===== src/rtl/bcm_scheduler.sv =====
// Binary-code-modulation scan scheduler: sequences (row, plane) slots to a row
// shifter and drives latch / output-enable so each plane is lit for BASE_TICKS<<plane cycles.
module bcm_scheduler #(
  parameter int SCAN_BIT   = 3,
  parameter int BITDEPTH   = 8,
  parameter int BASE_TICKS = 16,
  localparam int PW        = (BITDEPTH > 1) ? $clog2(BITDEPTH) : 1
) (
  input  logic                clk,
  input  logic                reset,
  input  logic                enable,
  output logic                shift_start,
  output logic [SCAN_BIT-1:0] row,
  output logic [PW-1:0]       plane,
  input  logic                shift_done,
  output logic                latch,
  output logic                oe_b,
  output logic [SCAN_BIT-1:0] select,
  output logic                frame_start
);

  localparam int ON_MAX = BASE_TICKS << (BITDEPTH - 1);
  localparam int CW     = $clog2(ON_MAX + 1);

  typedef enum logic [1:0] {S_IDLE, S_BUSY, S_READY} s_state_t;
  typedef enum logic [1:0] {M_BLANK, M_LATCH, M_POST, M_ON} m_state_t;

  s_state_t            s_reg, s_next;
  m_state_t            m_reg, m_next;
  logic [CW-1:0]       on_cnt_reg, on_cnt_next;
  logic [CW-1:0]       on_load;
  logic [PW-1:0]       disp_plane_reg, disp_plane_next;
  logic [SCAN_BIT-1:0] row_reg, row_next;
  logic [PW-1:0]       plane_reg, plane_next;
  logic [SCAN_BIT-1:0] select_reg, select_next;
  logic                shift_start_reg, shift_start_next;
  logic                frame_start_reg, frame_start_next;
  logic                latch_reg, oe_b_reg;

  always_comb begin
    s_next           = s_reg;
    m_next           = m_reg;
    on_cnt_next      = on_cnt_reg;
    disp_plane_next  = disp_plane_reg;
    row_next         = row_reg;
    plane_next       = plane_reg;
    select_next      = select_reg;
    shift_start_next = 1'b0;
    frame_start_next = 1'b0;
    on_load          = (CW'(BASE_TICKS) << disp_plane_reg) - CW'(1);

    case (s_reg)
      S_IDLE: begin
        if (enable) begin
          s_next           = S_BUSY;
          shift_start_next = 1'b1;
          frame_start_next = (row_reg == '0) && (plane_reg == '0);
        end
      end
      // A done pulse coincident with the start pulse cannot belong to this slot.
      S_BUSY: begin
        if (shift_done && !shift_start_reg) begin
          s_next = S_READY;
        end
      end
      default: s_next = s_reg;
    endcase

    case (m_reg)
      M_BLANK: begin
        if (s_reg == S_READY) begin
          m_next          = M_LATCH;
          select_next     = row_reg;
          disp_plane_next = plane_reg;
          // Release the slot: shifter may start the next one after the latch cycle.
          s_next          = S_IDLE;
          if (plane_reg == PW'(BITDEPTH - 1)) begin
            plane_next = '0;
            row_next   = row_reg + SCAN_BIT'(1);
          end else begin
            plane_next = plane_reg + PW'(1);
          end
        end
      end
      M_LATCH: m_next = M_POST;
      M_POST: begin
        m_next      = M_ON;
        on_cnt_next = on_load;
      end
      M_ON: begin
        if (on_cnt_reg == '0) begin
          m_next = M_BLANK;
        end else begin
          on_cnt_next = on_cnt_reg - CW'(1);
        end
      end
      default: m_next = M_BLANK;
    endcase
  end

  always_ff @(posedge clk) begin
    if (reset) begin
      s_reg           <= S_IDLE;
      m_reg           <= M_BLANK;
      on_cnt_reg      <= '0;
      disp_plane_reg  <= '0;
      row_reg         <= '0;
      plane_reg       <= '0;
      select_reg      <= '0;
      shift_start_reg <= 1'b0;
      frame_start_reg <= 1'b0;
      latch_reg       <= 1'b0;
      oe_b_reg        <= 1'b1;
    end else begin
      s_reg           <= s_next;
      m_reg           <= m_next;
      on_cnt_reg      <= on_cnt_next;
      disp_plane_reg  <= disp_plane_next;
      row_reg         <= row_next;
      plane_reg       <= plane_next;
      select_reg      <= select_next;
      shift_start_reg <= shift_start_next;
      frame_start_reg <= frame_start_next;
      // Panel strobes follow the display state being entered, so they are glitch-free.
      latch_reg       <= (m_next == M_LATCH);
      oe_b_reg        <= (m_next != M_ON);
    end
  end

  assign shift_start = shift_start_reg;
  assign frame_start = frame_start_reg;
  assign row         = row_reg;
  assign plane       = plane_reg;
  assign select      = select_reg;
  assign latch       = latch_reg;
  assign oe_b        = oe_b_reg;

endmodule

===== config.mk =====
export PLATFORM = asap7
export DESIGN_NAME = bcm_scheduler
export DESIGN_NICKNAME = d
export VERILOG_FILES = /design/src/rtl/bcm_scheduler.sv
export SDC_FILE = /design/constraint.sdc
export NUM_CORES = 1
export LEC_CHECK = 0
export ABC_CLOCK_PERIOD_IN_PS = 705
export CAP_MARGIN = 20
export CORE_UTILIZATION = 63
export CORNER = WC
export CTS_CLUSTER_DIAMETER = 15
export DETAILED_ROUTE_END_ITERATION = 7
export DONT_BUFFER_PORTS = 1
export PLACE_DENSITY = 0.81
export SETUP_SLACK_MARGIN = 50.0
export SLEW_MARGIN = 20
export SYNTH_ARGS = -nofsm -noshare
export SYNTH_HDL_FRONTEND = slang
export SYNTH_SLANG_ARGS = --single-unit

===== constraint.sdc =====
# times in ps, capacitances in fF
create_clock -name clk -period 705 [get_ports clk]
set_input_delay 35.25 -clock clk [delete_from_list [all_inputs] [get_ports clk]]
set_output_delay 35.25 -clock clk [all_outputs]
set_load 5 [all_outputs]

===== asap7_excerpts/config.mk =====
# Excerpt of asap7/config.mk
# The design's config.mk overrides what is set with ?=.
export DONT_USE_CELLS          = *x1p*_ASAP7* *xp*_ASAP7*
export DONT_USE_CELLS          += SDF* ICG*
export MIN_ROUTING_LAYER       ?= M2
export MIN_CLK_ROUTING_LAYER   ?= M4
export MAX_ROUTING_LAYER       ?= M7

===== asap7_excerpts/tech.lef =====
# Excerpt of asap7/lef/asap7_tech_1x_201209.lef
LAYER M2
  TYPE ROUTING ;
  DIRECTION HORIZONTAL ;
  WIDTH 0.018 ;
  PITCH 0.045 0.036 ;
END M2
LAYER M3
  TYPE ROUTING ;
  DIRECTION VERTICAL ;
  PITCH 0.036 ;
  WIDTH 0.018 ;
END M3
LAYER M4
  TYPE ROUTING ;
  DIRECTION HORIZONTAL ;
  PITCH 0.048 ;
  WIDTH 0.024 ;
END M4
LAYER M5
  TYPE ROUTING ;
  DIRECTION VERTICAL ;
  PITCH 0.048 ;
  WIDTH 0.024 ;
END M5
LAYER M6
  TYPE ROUTING ;
  DIRECTION HORIZONTAL ;
  PITCH 0.064 ;
  WIDTH 0.032 ;
END M6
LAYER M7
  TYPE ROUTING ;
  DIRECTION VERTICAL ;
  PITCH 0.064 ;
  WIDTH 0.032 ;
  TYPE ROUTING ;
  DIRECTION VERTICAL ;
END M7
# Excerpt of asap7/lef/asap7sc7p5t_28_R_1x_220121a.lef
SITE asap7sc7p5t
  CLASS CORE ;
  SIZE 0.054 BY 0.270 ;
END asap7sc7p5t

===== asap7_excerpts/setRC.tcl =====
# Excerpt of asap7/setRC.tcl
# Resistance in kohm and capacitance in fF, per um of wire. Final timing uses extracted values instead.
set_layer_rc -layer M2 -resistance 4.62311E-02 -capacitance 1.84542E-01
set_layer_rc -layer M3 -resistance 3.63251E-02 -capacitance 1.53955E-01
set_layer_rc -layer M4 -resistance 2.03083E-02 -capacitance 1.89434E-01
set_layer_rc -layer M5 -resistance 1.93005E-02 -capacitance 1.71593E-01
set_layer_rc -layer M6 -resistance 1.18619E-02 -capacitance 1.76146E-01
set_layer_rc -layer M7 -resistance 1.25311E-02 -capacitance 1.47030E-01
set_wire_rc -signal -resistance 3.23151E-02 -capacitance 1.73323E-01
set_wire_rc -clock -resistance 5.13971E-02 -capacitance 1.44549E-01

===== asap7_excerpts/cells.lib =====
/* Excerpt of the cell library that the flow read, with its values unchanged. Cells: for some kinds
   of gate, the type with the most total area after synthesis of the first run. It also covers part
   of the worst setup path after synthesis of the first run. Some of that path's arcs have their
   delay table, with only the index points near the path's slews and loads. Where several tables fit
   an arc's edges, the slowest sets its delay; tables that set no delay on this path are left out.
   Further tables are examples, with their first few index points only. All files have the units and
   conditions of the first. Other cells, attributes and tables are omitted. */
/* asap7/lib/NLDM/asap7sc7p5t_INVBUF_RVT_SS_nldm_220122.lib.gz */
library (asap7sc7p5t_INVBUF_RVT_SS_nldm_211120) {
  delay_model : table_lookup;
  capacitive_load_unit (1,ff);
  leakage_power_unit : "1pW";
  time_unit : "1ps";
  voltage_unit : "1V";
  nom_temperature : 100;
  nom_voltage : 0.63;
  operating_conditions (PVT_0P63V_100C) {
    process : 1;
    temperature : 100;
    voltage : 0.63;
  }
  lu_table_template (delay_template_7x7_x1) {
    variable_1 : input_net_transition;
    variable_2 : total_output_net_capacitance;
  }
  cell (BUFx6f_ASAP7_75t_R) {
    area : 0.1458;
    pin (Y) {
      direction : output;
      function : "A";
      timing () {
        related_pin : "A";
        timing_sense : positive_unate;
        timing_type : combinational;
        cell_fall (delay_template_7x7_x1) {
          index_1 ("20, 40, 80");
          index_2 ("2.88, 5.76");
          values ( \
            "28.8082, 32.1925", \
            "35.6888, 39.0962", \
            "45.8207, 49.4843" \
          );
        }
      }
    }
    pin (A) {
      direction : input;
      capacitance : 1.11924;
      rise_capacitance : 1.11924;
      fall_capacitance : 1.11802;
    }
  }
}
/* asap7/lib/NLDM/asap7sc7p5t_OA_RVT_SS_nldm_211120.lib.gz */
library (asap7sc7p5t_OA_RVT_SS_nldm_211120) {
  lu_table_template (delay_template_7x7_x1) {
    variable_1 : input_net_transition;
    variable_2 : total_output_net_capacitance;
  }
  power_lut_template (power_template_7x7_x1) {
    variable_1 : input_transition_time;
    variable_2 : total_output_net_capacitance;
  }
  cell (OA211x2_ASAP7_75t_R) {
    area : 0.11664;
    leakage_power () {
      value : 2244.72;
    }
    pin (Y) {
      direction : output;
      function : "(A1 * B * C) + (A2 * B * C)";
      timing () {
        related_pin : "B";
        timing_sense : positive_unate;
        timing_type : combinational;
        when : "(A1 * A2 * C)";
        cell_fall (delay_template_7x7_x1) {
          index_1 ("20, 40");
          index_2 ("1.44, 2.88");
          values ( \
            "57.5715, 63.7942", \
            "64.5959, 70.8144" \
          );
        }
      }
      internal_power () {
        related_pin : "C";
        when : "(!A1 * A2 * B)";
        rise_power (power_template_7x7_x1) {
          index_1 ("5, 10");
          index_2 ("1.44, 2.88, 5.76");
          values ( \
            "0.144204, 0.147983, 0.153356", \
            "0.143526, 0.147316, 0.152739" \
          );
        }
      }
    }
    pin (A1) {
      direction : input;
      capacitance : 0.452518;
      rise_capacitance : 0.450054;
      fall_capacitance : 0.452518;
    }
    pin (A2) {
      direction : input;
      capacitance : 0.481403;
      rise_capacitance : 0.481403;
      fall_capacitance : 0.480953;
    }
    pin (B) {
      direction : input;
      capacitance : 0.364942;
      rise_capacitance : 0.364942;
      fall_capacitance : 0.359935;
    }
    pin (C) {
      direction : input;
      capacitance : 0.375156;
      rise_capacitance : 0.375156;
      fall_capacitance : 0.368269;
    }
  }
}
/* asap7/lib/NLDM/asap7sc7p5t_SEQ_RVT_SS_nldm_220123.lib */
library (asap7sc7p5t_SEQ_RVT_SS_nldm_220123) {
  lu_table_template (delay_template_7x7) {
    variable_1 : input_net_transition;
    variable_2 : total_output_net_capacitance;
  }
  power_lut_template (passive_power_template_7x1) {
    variable_1 : input_transition_time;
  }
  cell (DFFHQNx1_ASAP7_75t_R) {
    area : 0.2916;
    leakage_power () {
      value : 3148.24;
    }
    pin (QN) {
      direction : output;
      function : "IQN";
      timing () {
        related_pin : "CLK";
        timing_sense : non_unate;
        timing_type : rising_edge;
        cell_fall (delay_template_7x7) {
          index_1 ("5, 10, 20");
          index_2 ("2.88, 5.76, 11.52");
          values ( \
            "90.3294, 109.369, 140.568", \
            "92.1511, 111.196, 142.39", \
            "95.7604, 114.813, 145.952" \
          );
        }
      }
    }
    pin (CLK) {
      direction : input;
      capacitance : 0.446638;
      rise_capacitance : 0.446567;
      fall_capacitance : 0.446638;
      internal_power () {
        when : "(!D * !QN)";
        fall_power (passive_power_template_7x1) {
          index_1 ("5, 10");
          values ( \
            "0.451302, 0.449199" \
          );
        }
      }
    }
    pin (D) {
      direction : input;
      capacitance : 0.524726;
      rise_capacitance : 0.524726;
      fall_capacitance : 0.518657;
    }
    ff (IQN,IQNN) {
      clocked_on : "CLK";
      next_state : "!D";
    }
  }
}
/* asap7/lib/NLDM/asap7sc7p5t_SIMPLE_RVT_SS_nldm_211120.lib.gz */
library (asap7sc7p5t_SIMPLE_RVT_SS_nldm_211120) {
  lu_table_template (delay_template_7x7_x1) {
    variable_1 : input_net_transition;
    variable_2 : total_output_net_capacitance;
  }
  cell (AND3x1_ASAP7_75t_R) {
    area : 0.08748;
    leakage_power () {
      value : 1507.8;
    }
    pin (Y) {
      direction : output;
      function : "(A * B * C)";
    }
    pin (A) {
      direction : input;
      capacitance : 0.548668;
      rise_capacitance : 0.547046;
      fall_capacitance : 0.548668;
    }
    pin (B) {
      direction : input;
      capacitance : 0.511133;
      rise_capacitance : 0.511133;
      fall_capacitance : 0.501984;
    }
    pin (C) {
      direction : input;
      capacitance : 0.510343;
      rise_capacitance : 0.510343;
      fall_capacitance : 0.499426;
    }
  }
  cell (AND5x2_ASAP7_75t_R) {
    area : 0.2916;
    pin (Y) {
      direction : output;
      function : "(A * B * C * D * E)";
      timing () {
        related_pin : "C";
        timing_sense : positive_unate;
        timing_type : combinational;
        cell_fall (delay_template_7x7_x1) {
          index_1 ("10, 20");
          index_2 ("5.76, 11.52, 23.04");
          values ( \
            "51.1366, 65.9261, 94.3033", \
            "54.5842, 69.3851, 97.7828" \
          );
        }
      }
    }
    pin (A) {
      direction : input;
      capacitance : 0.930814;
      rise_capacitance : 0.92823;
      fall_capacitance : 0.930814;
    }
    pin (B) {
      direction : input;
      capacitance : 0.885103;
      rise_capacitance : 0.885103;
      fall_capacitance : 0.854227;
    }
    pin (C) {
      direction : input;
      capacitance : 0.912315;
      rise_capacitance : 0.912315;
      fall_capacitance : 0.880803;
    }
    pin (D) {
      direction : input;
      capacitance : 0.881985;
      rise_capacitance : 0.881985;
      fall_capacitance : 0.84316;
    }
    pin (E) {
      direction : input;
      capacitance : 0.86807;
      rise_capacitance : 0.86807;
      fall_capacitance : 0.830195;
    }
  }
  cell (OR2x2_ASAP7_75t_R) {
    area : 0.08748;
    pin (Y) {
      direction : output;
      function : "(A) + (B)";
      timing () {
        related_pin : "B";
        timing_sense : positive_unate;
        timing_type : combinational;
        cell_fall (delay_template_7x7_x1) {
          index_1 ("20, 40");
          index_2 ("1.44, 2.88");
          values ( \
            "38.7949, 44.0292", \
            "45.0362, 50.2291" \
          );
        }
      }
    }
    pin (A) {
      direction : input;
      capacitance : 0.473034;
      rise_capacitance : 0.464643;
      fall_capacitance : 0.473034;
    }
    pin (B) {
      direction : input;
      capacitance : 0.486821;
      rise_capacitance : 0.486821;
      fall_capacitance : 0.485815;
    }
  }
  cell (OR5x1_ASAP7_75t_R) {
    area : 0.11664;
    pin (Y) {
      direction : output;
      function : "(A) + (B) + (C) + (D) + (E)";
      timing () {
        related_pin : "E";
        timing_sense : positive_unate;
        timing_type : combinational;
        cell_fall (delay_template_7x7_x1) {
          index_1 ("20, 40, 80");
          index_2 ("0.72, 1.44, 2.88");
          values ( \
            "73.7134, 80.7947, 91.9709", \
            "76.7967, 83.8743, 95.0801", \
            "81.9727, 89.0235, 100.183" \
          );
        }
      }
    }
    pin (A) {
      direction : input;
      capacitance : 0.483058;
      rise_capacitance : 0.483058;
      fall_capacitance : 0.480976;
    }
    pin (B) {
      direction : input;
      capacitance : 0.434739;
      rise_capacitance : 0.428503;
      fall_capacitance : 0.434739;
    }
    pin (C) {
      direction : input;
      capacitance : 0.433194;
      rise_capacitance : 0.425076;
      fall_capacitance : 0.433194;
    }
    pin (D) {
      direction : input;
      capacitance : 0.434474;
      rise_capacitance : 0.424912;
      fall_capacitance : 0.434474;
    }
    pin (E) {
      direction : input;
      capacitance : 0.47167;
      rise_capacitance : 0.461119;
      fall_capacitance : 0.47167;
    }
  }
}

### The excerpt's cells in the synthesized netlist of the first run

Instances and area
* DFFHQNx1: number 32, area of all instances 9.331 sq um
* OA211x2: number 12, area of all instances 1.400 sq um
* AND3x1: number 14, area of all instances 1.225 sq um
* OR2x2: number 7, area of all instances 0.612 sq um
* AND5x2: number 2, area of all instances 0.583 sq um
* BUFx6f: number 4, area of all instances 0.583 sq um
* OR5x1: number 2, area of all instances 0.233 sq um
* types not in the excerpt (21): number 115, area of all instances 10.104 sq um
* all cells: number 188, area of all instances 24.072 sq um

### Worst setup path after synthesis of the first run, arc by arc

No wires, ideal clock.

* kind: register -> register
* clock arrival at the launching flip-flop: 0.0 ps

Arcs
* DFFHQNx1: pins CLK->QN, edge in and out rise->fall, slew at the input 0.0 ps, fanout 6, load capacitance 4.41 fF, arc delay 98.6 ps
* AND5x2: pins D->Y, edge in and out fall->fall, slew at the input 69.2 ps, fanout 3, load capacitance 1.79 fF, arc delay 64.2 ps
* AND5x2: pins C->Y, edge in and out fall->fall, slew at the input 19.0 ps, fanout 5, load capacitance 4.31 fF, arc delay 50.5 ps
* OR2x2: pins B->Y, edge in and out fall->fall, slew at the input 30.8 ps, fanout 4, load capacitance 2.05 fF, arc delay 44.4 ps
* OR5x1: pins E->Y, edge in and out fall->fall, slew at the input 20.8 ps, fanout 1, load capacitance 0.36 fF, arc delay 70.3 ps
* OA211x2: pins B->Y, edge in and out fall->fall, slew at the input 22.1 ps, fanout 1, load capacitance 1.12 fF, arc delay 56.9 ps
* BUFx6f: pins A->Y, edge in and out fall->fall, slew at the input 22.9 ps, fanout 1, load capacitance 0.52 fF, arc delay 27.0 ps

* data arrival time: 412.0 ps
* required time: 697.1 ps
* path slack: 285.1 ps

==> metrics.txt, run 1 <==
# TYPE chip_impl_metric gauge
chip_impl_metric{name="worst_ep_arrival_time",unit="ps"} 538
chip_impl_metric{name="hold_violations",unit=""} 0
chip_impl_metric{name="viasPerCell",unit=""} 6.70
chip_impl_metric{name="pre_cts_ws",unit="ps"} 247
chip_impl_metric{name="dr.first_iter.drc_count",unit=""} 25
chip_impl_metric{name="slew_violations",unit=""} 0
chip_impl_metric{name="post_place_cells",unit=""} 215
chip_impl_metric{name="power-per-cell-area",unit="mW/mm²"} 3470
chip_impl_metric{name="power_total",unit="W"} 0.0000862
chip_impl_metric{name="design.portCount",unit=""} 17
chip_impl_info{name="rsz_0062_raised_after_global_routing",value="false"} 1
chip_impl_metric{name="synthCells",unit=""} 188
chip_impl_metric{name="layout.core_utilization",unit="%"} 68.5
chip_impl_metric{name="flip_flop_count_of_the_largest_register_all_copies_and_words_added",unit=""} 12
chip_impl_metric{name="p_leak",unit="nW"} 314
chip_impl_metric{name="antenna_cells_inserted",unit=""} 0
chip_impl_metric{name="synth_nets",unit=""} 192
chip_impl_metric{name="die_width",unit="µm"} 8.18
chip_impl_metric{name="number_of_unique_standard_cell_types_used_by_synthesis",unit=""} 28
chip_impl_metric{name="antenna_left",unit=""} 0
chip_impl_metric{name="global_route.usage.total",unit="%"} 7.15
chip_impl_metric{name="placeableCoreArea",unit="µm²"} 36.2
chip_impl_info{name="setup_crit_path_kind",value="reg -> reg"} 1
chip_impl_metric{name="timing.fmax",unit="MHz"} 2130
chip_impl_info{name="outcome",value="finished clean"} 1
chip_impl_metric{name="regArea",unit="µm²"} 9.33
chip_impl_metric{name="vertical_extent_of_the_die",unit="µm"} 8.18
chip_impl_metric{name="drive_above_1_share",unit="%"} 28.4
chip_impl_metric{name="synth_seq_cells",unit=""} 32
chip_impl_metric{name="async_reset_ff_share",unit="%"} 0
chip_impl_metric{name="setup-violations-final",unit=""} 0
chip_impl_info{name="tritoncts_clock_tree",value="built"} 1
chip_impl_metric{name="area_growth_syn_to_layout",unit="%"} 3.09
chip_impl_metric{name="detail_route.first_pass.iterations",unit=""} 3
chip_impl_metric{name="detail_route.wirelength",unit="µm"} 358
chip_impl_metric{name="tritoncts.num_buffers",unit=""} 5
chip_impl_metric{name="postLayoutSetupSlackWorst",unit="ps"} 237
chip_impl_metric{name="io_buffer_count",unit=""} 0
chip_impl_metric{name="insertion_delay",unit="ps"} 75
chip_impl_metric{name="final_net_count",unit=""} 187
chip_impl_metric{name="grt_first_pass_wirelength",unit="µm"} 609
chip_impl_metric{name="cts_htree_levels",unit=""} 2
chip_impl_metric{name="clkSlewWorstSetupHoldPaths",unit="ps"} 45
chip_impl_metric{name="routedWlPerCell",unit="µm"} 1.58
chip_impl_metric{name="cts-resized-gates",unit=""} 0
chip_impl_metric{name="global_route.overflow_total",unit=""} 0
chip_impl_metric{name="std_cell_rows",unit=""} 22
chip_impl_metric{name="start_util",unit="%"} 66.4
chip_impl_metric{name="cp_max_fo",unit=""} 11
chip_impl_metric{name="pin_count_of_the_biggest_net_entering_global_routing",unit=""} 23
chip_impl_info{name="crit_path_start_kind",value="flop"} 1
chip_impl_metric{name="timing.setup.tns",unit="ps"} 0
chip_impl_metric{name="post-dp-hpwl",unit="µm"} 265
chip_impl_metric{name="route.vias.total",unit=""} 1520
chip_impl_metric{name="timing.max_slew.rel_slack",unit="%"} 35.9
chip_impl_metric{name="avg_cell_area_syn",unit="µm²"} 0.128
chip_impl_info{name="most_used_flip_flop_cell_after_synthesis",value="DFFHQNx1"} 1
chip_impl_metric{name="maxCapViolations",unit=""} 0
chip_impl_metric{name="finalWorstPathRequiredPeriod",unit="ps"} 468
chip_impl_metric{name="synth.cell_area",unit="µm²"} 24.1
chip_impl_info{name="crit_family",value="simple AND/OR/NAND/NOR gates"} 1
chip_impl_metric{name="drcViolationCount",unit=""} 0
chip_impl_metric{name="critPathBufInv",unit=""} 0
chip_impl_metric{name="synth-seq-area-share",unit="%"} 38.8
chip_impl_metric{name="multi_input_area",unit="µm²"} 12.0
chip_impl_metric{name="clkSinkCount",unit=""} 32
chip_impl_metric{name="cts_max_path_buffers",unit=""} 2
chip_impl_metric{name="required",unit="ps"} 774
chip_impl_metric{name="gp_congestion",unit=""} 0.510
chip_impl_metric{name="fp.dieArea",unit="µm²"} 66.9
chip_impl_info{name="crit_path_cell_trace",value="NOR2x2 > AND5x2 > OR2x2 > OR5x1 > OA211x2"} 1
chip_impl_metric{name="first_global_vias",unit=""} 1462
chip_impl_metric{name="max_stage_delay",unit="ps"} 151
chip_impl_metric{name="worst-slew-pin-transition",unit="ps"} 205
chip_impl_metric{name="ys.warnings.count",unit=""} 1
chip_impl_metric{name="layout.cells.non_filler",unit=""} 227
chip_impl_metric{name="fillCellCount",unit=""} 180
chip_impl_metric{name="final.period_utilization",unit="%"} 66.4
chip_impl_info{name="cts_root_buffer",value="BUFx2"} 1
chip_impl_info{name="timing.critical_path.to_type",value="flop"} 1
chip_impl_metric{name="clock_skew",unit="ps"} 6.95
chip_impl_metric{name="power.ir.vdd_worst",unit="µV"} 1020
chip_impl_info{name="slowest_cell_on_crit_path",value="DFFHQNx1"} 1
chip_impl_info{name="hold_class",value="in -> reg"} 1
==> power by group <==
part | switching, W | leakage, nW | total, W | internal [W]
Clock | 0.0000131 | 9.90 | 0.0000245 | 0.0000114
Sequential | 0.00000223 | 83.0 | 0.0000470 | 0.0000447
Combinational | 0.00000732 | 221 | 0.0000147 | 0.00000711
Total | 0.0000227 | 314 | 0.0000862 | 0.0000632
==> layout by cell type (no fill, tap or decap), drive strengths merged <==
master,count
AND5,3
AND2,9
OR2,7
AOI211,3
OR3,13
NOR2,6
XNOR2,3
NAND2,4
OA211,12
OAI21,6
NAND3,1
AO21,11
BUF,12
INV,28
OA21,3
AO32,1
AND3,14
DFFHQN,32
OR5,2
AO221,1
AND4,4
AOI21,5
XOR2,3
==> synth_stat cells (2+ instances only) <==
cell      number  area (µm²)
AND4x1         4       0.408
AND3x1        14        1.22
BUFx6f         4       0.583
INVx1         28        1.22
XOR2x2         3       0.481
OA21x2         3       0.306
OR3x1         13        1.14
XNOR2x2        2       0.321
OA211x2       12        1.40
OR5x1          2       0.233
NAND2x1        4       0.350
BUFx2         12       0.875
AOI21x1        5       0.583
DFFHQNx1      32        9.33
OAI21x1        6       0.700
NOR2x2         2       0.292
AOI211x1       3       0.525
AND5x2         2       0.583
NOR2x1         4       0.350
AO21x1        11       0.962
OR2x2          7       0.612
AND2x2         9       0.787
==> tightest hold or removal path: cells and delay by family <==
family / cells / cell delay, ps
buffers and inverters: 1 / 23
and+or+nand+nor: 2 / 58
==> worst paths after layout <==
check,startpoint,end,slack [ps],depth (start not counted)
setup / recovery,m_reg[1],on_cnt_reg[3],237,5
hold / removal,enable,shift_start,17,3
setup reg to reg,m_reg[1],on_cnt_reg[3],237,5
hold reg to reg,on_cnt_reg[7],on_cnt_reg[7],98,1
==> metal layers <==
layer	up-vias	GRT usage, %	wire [µm]	share of wire [%]
M7	-	0	0	0
M1	618	-	-	-
M2	810	13.8	126	35
M4	17	3.65	34	9.5
M6	0	0	0	0
M5	0	2.47	13	3.6
M3	75	15.0	184	51
==> area by class of cell <==
| cell class | instances | area share, % |
|---|---|---|
| Clock buffer | 7 | 2.59 |
| Inverter | 28 | 4.94 |
| Multi-Input combinational cell | 111 | 48.2 |
| Sequential cell | 32 | 37.6 |
| Tap cell | 44 | 5.17 |
| Timing Repair Buffer | 5 | 1.47 |
==> cells by family after synthesis <==
family | Yosys count | share of synthesized area [%]
AOI/OAI and AO/OA | 42 | 19.7
DFF | 32 | 38.8
buffers and inverters | 45 | 11.5
and+or+nand+nor | 63 | 26.0
xor gates and xnor gates | 6 | 4.06
==> through the flow <==
step	hold WS, ps	instance area, µm²
5_1_grt	10.3	24.8
4_1_cts	15.0	24.8
6_report	17.3	24.8
3_3_place_gp	28.0	23.8
2_1_floorplan	62.6	24.1
3_5_place_dp	28.4	23.8
==> repair_timing <==
| action | 4_1_cts | 5_1_grt |
|---|---|---|
| setup buffers | 0 | 0 |
| endpoints found under the hold margin | 12 | 0 |
| hold buffers | 5 | 0 |
(Power assumes the default switching activity.)
==> run 2, diff against run 1 <==
--- a/config.mk
+++ b/config.mk
@@ -5,14 +5,14 @@
 export SDC_FILE = /design/constraint.sdc
 export NUM_CORES = 1
 export LEC_CHECK = 0
-export ABC_CLOCK_PERIOD_IN_PS = 705
+export ABC_CLOCK_PERIOD_IN_PS = 420
 export CAP_MARGIN = 20
-export CORE_UTILIZATION = 63
+export CORE_UTILIZATION = 56
 export CORNER = WC
 export CTS_CLUSTER_DIAMETER = 15
 export DETAILED_ROUTE_END_ITERATION = 7
 export DONT_BUFFER_PORTS = 1
-export PLACE_DENSITY = 0.81
+export PLACE_DENSITY = 0.77
 export SETUP_SLACK_MARGIN = 50.0
 export SLEW_MARGIN = 20
 export SYNTH_ARGS = -nofsm -noshare
==> constraint.sdc (replaced) <==
# times in ps, capacitances in fF
create_clock -name clk -period 420 [get_ports clk]
set_input_delay 21 -clock clk [delete_from_list [all_inputs] [get_ports clk]]
set_output_delay 21 -clock clk [all_outputs]
set_load 5 [all_outputs]
==> metrics.txt, run 2 (synthesized netlist as in run 1, its figures left out) <==
# TYPE chip_impl_metric gauge
chip_impl_info{name="outcome",value="finished clean"} 1
chip_impl_info{name="timing.critical_path.to_type",value="flop"} 1
chip_impl_metric{name="placeableCoreArea",unit="µm²"} 40.2
chip_impl_metric{name="gp_congestion",unit=""} 0.522
chip_impl_metric{name="clkSlewWorstSetupHoldPaths",unit="ps"} 47
chip_impl_metric{name="pin_count_of_the_biggest_net_entering_global_routing",unit=""} 13
chip_impl_metric{name="dpl_cell_area",unit="µm²"} 24.7
chip_impl_metric{name="die_width",unit="µm"} 8.56
chip_impl_metric{name="max_stage_delay",unit="ps"} 91
chip_impl_metric{name="cts_htree_levels",unit=""} 2
chip_impl_metric{name="area_growth_syn_to_layout",unit="%"} 14.0
chip_impl_metric{name="fp.dieArea",unit="µm²"} 73.2
chip_impl_info{name="slowest_cell_on_crit_path",value="DFFHQNx1"} 1
chip_impl_info{name="crit_path_cell_trace",value="BUFx3 > NAND3x1 > OR5x1 > OR3x1 > XNOR2x1 > AND2x2"} 1
chip_impl_info{name="hold_class",value="in -> reg"} 1
chip_impl_metric{name="detail_route.first_pass.iterations",unit=""} 2
chip_impl_info{name="hold_path_startpoint",value="enable"} 1
chip_impl_metric{name="cts_max_path_buffers",unit=""} 2
chip_impl_metric{name="post_place_cells",unit=""} 228
chip_impl_info{name="final_cell_mix",value="BUFx2, DFFHQNx1, INVx1, OR3x1, OA211x2"} 1
chip_impl_info{name="min_delay_endpoint",value="shift_start"} 1
chip_impl_metric{name="regToRegSetupSlack",unit="ps"} 44
chip_impl_info{name="regToRegStartpoint",value="m_reg[0]"} 1
chip_impl_info{name="setup_crit_path_kind",value="reg -> reg"} 1
chip_impl_metric{name="tritoncts.num_buffers",unit=""} 5
chip_impl_metric{name="power-per-cell-area",unit="mW/mm²"} 5580
chip_impl_metric{name="timing.setup.tns",unit="ps"} 0
chip_impl_metric{name="clock_skew",unit="ps"} 6.21
chip_impl_metric{name="p_leak",unit="nW"} 368
chip_impl_metric{name="final_net_count",unit=""} 218
chip_impl_metric{name="flip_flop_count_of_the_largest_register_all_copies_and_words_added",unit=""} 12
chip_impl_info{name="critical_path.reg2reg.endpoint",value="row[2]"} 1
chip_impl_metric{name="drcViolationCount",unit=""} 0
chip_impl_metric{name="viasPerCell",unit=""} 6.66
chip_impl_metric{name="antenna_cells_inserted",unit=""} 0
chip_impl_metric{name="vertical_extent_of_the_die",unit="µm"} 8.56
chip_impl_metric{name="grt_first_pass_wirelength",unit="µm"} 721
chip_impl_metric{name="antenna_left",unit=""} 0
chip_impl_info{name="cts_root_buffer",value="BUFx2"} 1
chip_impl_info{name="rsz_0062_raised_after_global_routing",value="true"} 1
chip_impl_metric{name="setup-violations-final",unit=""} 0
chip_impl_metric{name="timing.max_slew.rel_slack",unit="%"} 64.1
chip_impl_metric{name="min_delay_path_depth",unit=""} 4
chip_impl_info{name="tritoncts_clock_tree",value="built"} 1
chip_impl_metric{name="clkSinkCount",unit=""} 32
chip_impl_info{name="crit_path_start_kind",value="flop"} 1
chip_impl_metric{name="finalWorstPathRequiredPeriod",unit="ps"} 376
chip_impl_metric{name="required",unit="ps"} 477
chip_impl_metric{name="global_route.usage.total",unit="%"} 7.58
chip_impl_metric{name="postLayoutCellArea",unit="µm²"} 27.4
chip_impl_metric{name="insertion_delay",unit="ps"} 76
chip_impl_metric{name="maxCapViolations",unit=""} 0
chip_impl_metric{name="hold_violations",unit=""} 0
chip_impl_metric{name="critPathBufInv",unit=""} 1
chip_impl_metric{name="post-dp-hpwl",unit="µm"} 301
chip_impl_metric{name="route.vias.total",unit=""} 1737
chip_impl_metric{name="fillCellCount",unit=""} 192
chip_impl_metric{name="power.ir.vdd_worst",unit="µV"} 1860
chip_impl_info{name="layout.cells.most_common",value="BUFx2"} 1
chip_impl_metric{name="rr_worst_depth",unit=""} 6
chip_impl_metric{name="global_route.overflow_total",unit=""} 0
chip_impl_metric{name="layout.cells.non_filler",unit=""} 261
chip_impl_metric{name="dr.first_iter.drc_count",unit=""} 31
chip_impl_metric{name="cp_max_fo",unit=""} 4
chip_impl_metric{name="design.portCount",unit=""} 17
chip_impl_metric{name="worst-slew-pin-transition",unit="ps"} 115
chip_impl_metric{name="routedWlPerCell",unit="µm"} 1.70
chip_impl_metric{name="timing.fmax",unit="MHz"} 2660
chip_impl_info{name="crit_family",value="simple AND/OR/NAND/NOR gates"} 1
chip_impl_metric{name="std_cell_rows",unit=""} 23
chip_impl_metric{name="detail_route.wirelength",unit="µm"} 443
chip_impl_metric{name="start_util",unit="%"} 59.8
chip_impl_metric{name="final.period_utilization",unit="%"} 89.6
chip_impl_metric{name="slew_violations",unit=""} 0
chip_impl_metric{name="first_global_vias",unit=""} 1637
chip_impl_metric{name="drive_above_1_share",unit="%"} 41.4
chip_impl_metric{name="worst_ep_arrival_time",unit="ps"} 433
chip_impl_metric{name="io_buffer_count",unit=""} 0
==> run 2: cell count changes in the layout (fill, tap and decap cells not counted), sizes merged <==
cell,delta
BUF,+31
INV,+1
==> run 2: metrics by stage <==
stage	power, W	hold WS (ps)	utilization, %	setup WS (ps)
after floorplan	0.000106	48.3	-	18.0
after global placement	0.000107	14.0	61.3	30.1
after detailed placement	0.000107	14.6	61.3	28.2
after CTS	0.000152	0.299	67.4	47.5
after global routing	0.000157	16.9	68.2	35.9
final	0.000153	23.6	68.2	43.7
==> run 2: where the power goes <==
group | total (W) | switching (W) | internal (W)
registers | 0.0000773 | 0.00000218 | 0.0000751
clock network | 0.0000441 | 0.0000242 | 0.0000199
logic | 0.0000317 | 0.0000158 | 0.0000156
==> run 2: worst max path at each step <==
stage	start	to	slack (ps)	cells after the start
floorplan	on_cnt_reg[1]	on_cnt_reg[3]	18	6
global placement	m_reg[0]	on_cnt_reg[3]	30	5
detailed placement	m_reg[0]	on_cnt_reg[3]	28	5
CTS	m_reg[0]	row[2]	48	6
global route	on_cnt_reg[3]	on_cnt_reg[8]	36	6
finish	m_reg[0]	row[2]	44	6
==> run 2: layer usage <==
metal	up-vias	GRT usage, %	routed length, µm
M7	-	0	0
M6	0	0	0
M5	0	2.06	13
M4	18	3.51	44
M3	104	16.6	233
M2	935	14.4	152
M1	680	-	-
==> run 2: what timing repair did <==
action                                 4_1_cts  5_1_grt
gates resized for setup                      3        3
setup endpoints to repair                   10       11
endpoints found under the hold margin       17        4
setup buffers                               11        1
hold buffers                                11        2
pin swaps                                    2        3
==> run 2: worst min-delay path, stage by stage <==
cell    delay [ps]
BUFx2           23
AND3x1          22
BUFx2           28
AND2x2          32
==> run 2: area by class of cell <==
cell class                 count  area [µm²]  area share (%)
clock inverter                 1      0.0729           0.266
inverter                      28        1.22            4.46
timing repair buffer          36        2.74            9.99
tap                           46        1.34            4.89
clock buffer                   7       0.642            2.34
sequential                    32        9.35            34.1
multi-input combinational    111        12.1            44.0
==> run 3, diff against run 2 <==
--- a/config.mk
+++ b/config.mk
@@ -12,6 +12,7 @@
 export CTS_CLUSTER_DIAMETER = 15
 export DETAILED_ROUTE_END_ITERATION = 7
 export DONT_BUFFER_PORTS = 1
+export GPL_TIMING_DRIVEN = 0
 export PLACE_DENSITY = 0.77
 export SETUP_SLACK_MARGIN = 50.0
 export SLEW_MARGIN = 20
==> metrics.txt, run 3 (synthesized netlist as in run 1, its figures left out) <==
# TYPE chip_impl_metric gauge
chip_impl_metric{name="gp_congestion",unit=""} 0.492
chip_impl_metric{name="std_cell_rows",unit=""} 23
chip_impl_metric{name="p_leak",unit="nW"} 439
chip_impl_metric{name="grt_first_pass_wirelength",unit="µm"} 727
chip_impl_metric{name="swShare",unit="%"} 26.4
chip_impl_metric{name="route.vias.total",unit=""} 1817
chip_impl_metric{name="power-per-cell-area",unit="mW/mm²"} 5700
chip_impl_metric{name="m3_length",unit="µm"} 261
chip_impl_metric{name="p_switching",unit="W"} 0.0000451
chip_impl_metric{name="area_growth_syn_to_layout",unit="%"} 24.4
chip_impl_metric{name="pin_count_of_the_biggest_net_entering_global_routing",unit=""} 12
chip_impl_metric{name="insertion_delay",unit="ps"} 78
chip_impl_metric{name="detailroute.wirelength.m4",unit="µm"} 32
chip_impl_metric{name="slew_violations",unit=""} 0
chip_impl_metric{name="worst_ep_arrival_time",unit="ps"} 478
chip_impl_metric{name="cts_htree_levels",unit=""} 2
chip_impl_metric{name="power.ir.vdd_worst",unit="µV"} 2770
chip_impl_metric{name="post_place_cells",unit=""} 234
chip_impl_metric{name="worst-slew-pin-transition",unit="ps"} 114
chip_impl_metric{name="p_seq_share",unit="%"} 45.2
chip_impl_info{name="timing.critical_path.to_type",value="flop"} 1
chip_impl_info{name="hold_class",value="in -> reg"} 1
chip_impl_metric{name="clock_skew",unit="ps"} 7.77
chip_impl_metric{name="clkSinkCount",unit=""} 32
chip_impl_metric{name="timing.fmax",unit="MHz"} 2540
chip_impl_metric{name="wirelength_m2",unit="µm"} 161
chip_impl_metric{name="antenna_cells_inserted",unit=""} 0
chip_impl_info{name="crit_family",value="simple AND/OR/NAND/NOR gates"} 1
chip_impl_metric{name="hold_violations",unit=""} 0
chip_impl_metric{name="global_route.usage.total",unit="%"} 7.58
chip_impl_metric{name="clkSlewWorstSetupHoldPaths",unit="ps"} 53
chip_impl_metric{name="final.period_utilization",unit="%"} 93.7
chip_impl_info{name="setup_crit_path_kind",value="reg -> reg"} 1
chip_impl_metric{name="first_global_vias",unit=""} 1664
chip_impl_metric{name="start_util",unit="%"} 59.8
chip_impl_metric{name="final_net_count",unit=""} 237
chip_impl_metric{name="vertical_extent_of_the_die",unit="µm"} 8.56
chip_impl_metric{name="io_buffer_count",unit=""} 0
chip_impl_metric{name="routedWlPerCell",unit="µm"} 1.66
chip_impl_metric{name="die_width",unit="µm"} 8.56
chip_impl_info{name="crit_path_start_kind",value="flop"} 1
chip_impl_metric{name="finalWorstPathRequiredPeriod",unit="ps"} 393
chip_impl_metric{name="setup-violations-final",unit=""} 0
chip_impl_metric{name="tritoncts.num_buffers",unit=""} 5
chip_impl_info{name="layout.cells.most_common",value="BUFx2"} 1
chip_impl_metric{name="drcViolationCount",unit=""} 0
chip_impl_metric{name="post-dp-hpwl",unit="µm"} 303
chip_impl_metric{name="clkPwrFrac",unit="%"} 33.7
chip_impl_metric{name="drive_above_1_share",unit="%"} 45.7
chip_impl_metric{name="required",unit="ps"} 505
chip_impl_metric{name="comb_power_share",unit="%"} 21.2
chip_impl_metric{name="global_route.overflow_total",unit=""} 0
chip_impl_info{name="tritoncts_clock_tree",value="built"} 1
chip_impl_metric{name="viasPerCell",unit=""} 6.49
chip_impl_metric{name="cts_max_path_buffers",unit=""} 2
chip_impl_metric{name="design.portCount",unit=""} 17
chip_impl_metric{name="fp.dieArea",unit="µm²"} 73.2
chip_impl_info{name="cts_root_buffer",value="BUFx2"} 1
chip_impl_metric{name="max_stage_delay",unit="ps"} 105
chip_impl_metric{name="timing.setup.tns",unit="ps"} 0
chip_impl_metric{name="p_int",unit="W"} 0.000125
chip_impl_metric{name="antenna_left",unit=""} 0
chip_impl_metric{name="placeableCoreArea",unit="µm²"} 40.2
chip_impl_info{name="slowest_cell_on_crit_path",value="DFFHQNx1"} 1
chip_impl_metric{name="critPathBufInv",unit=""} 1
chip_impl_info{name="rsz_0062_raised_after_global_routing",value="true"} 1
chip_impl_metric{name="cp_max_fo",unit=""} 6
chip_impl_metric{name="layout.cells.non_filler",unit=""} 280
chip_impl_info{name="outcome",value="finished clean"} 1
chip_impl_info{name="final_cell_mix",value="BUFx2, DFFHQNx1, INVx1, OR3x1, OA211x2"} 1
chip_impl_metric{name="detail_route.first_pass.iterations",unit=""} 2
chip_impl_metric{name="maxCapViolations",unit=""} 0
chip_impl_metric{name="flip_flop_count_of_the_largest_register_all_copies_and_words_added",unit=""} 12
chip_impl_info{name="crit_path_cell_trace",value="AND3x4 > AND5x2 > OR2x6 > OR5x1 > OA211x2 > BUFx6f"} 1
chip_impl_metric{name="dr.first_iter.drc_count",unit=""} 21
chip_impl_metric{name="timing.max_slew.rel_slack",unit="%"} 64.3
chip_impl_metric{name="detail_route.wirelength",unit="µm"} 466
## run 3: metal layers
metal	global-route usage (%)	vias to the layer above	share of wire [%]
M1	-	717	-
M2	14.1	981	35
M3	17.8	97	56
M4	2.63	22	6.9
M5	1.60	0	2.4
M6	0	0	0
M7	0	-	0
## run 3: power groups by stage
stage	sequential [W]	clock [W]	combinational [W]
2_1_floorplan	0.0000806	0	0.0000255
3_3_place_gp	0.0000809	0	0.0000274
3_5_place_dp	0.0000810	0	0.0000279
4_1_cts	0.0000770	0.0000571	0.0000343
5_1_grt	0.0000772	0.0000597	0.0000371
6_report	0.0000770	0.0000574	0.0000361
## run 3: what timing repair did
item                                   in CTS  in global routing
setup endpoints to repair                  20                 12
hold buffers                               10                  1
setup buffers                              22                  4
endpoints found under the hold margin      13                  1
gates cloned                                1                  0
pin swaps                                   8                  8
resized for setup                           6                  9
## run 3: layout make-up
class	count	area, µm²
Fill cell	186	10.3
Sequential cell	32	9.33
Buffer	17	1.69
Multi-Input combinational cell	111	12.3
Timing Repair Buffer	38	3.05
Tap cell	46	1.34
Clock inverter	1	0.102
Clock buffer	7	0.875
Inverter	28	1.22
## run 3: final timing paths
kind	from	endpoint	slack, ps	cells after the start
setup / recovery	on_cnt_reg[3]	on_cnt_reg[3]	27	6
hold / removal	reset	on_cnt_reg[10]	5	4
setup reg to reg	on_cnt_reg[3]	on_cnt_reg[3]	27	6
hold reg to reg	row[1]	frame_start	103	1
## run 3: worst register-to-register path: cells and delay by family (launching register included)
kind                   cells  stage delay, ps
AOI/OAI and AO/OA          1              58
buffers and inverters      1              27
DFF                        1             105
and+or+nand+nor            4             211
## run 3: per-stage QoR
stage / hold WS [ps] / power (W) / setup WS [ps] / util (%) / cell area (µm²)
6_report: 4.54 / 0.000171 / 26.6 / 74.4 / 29.9
5_1_grt: 0.400 / 0.000174 / 19.6 / 74.4 / 29.9
4_1_cts: 2.60 / 0.000168 / 24.0 / 72.8 / 29.3
3_5_place_dp: 53.0 / 0.000109 / 0.625 / 63.4 / 25.5
3_3_place_gp: 51.8 / 0.000108 / 0.974 / 63.4 / 25.5
2_1_floorplan: 48.3 / 0.000106 / 18.0 / - / 24.2
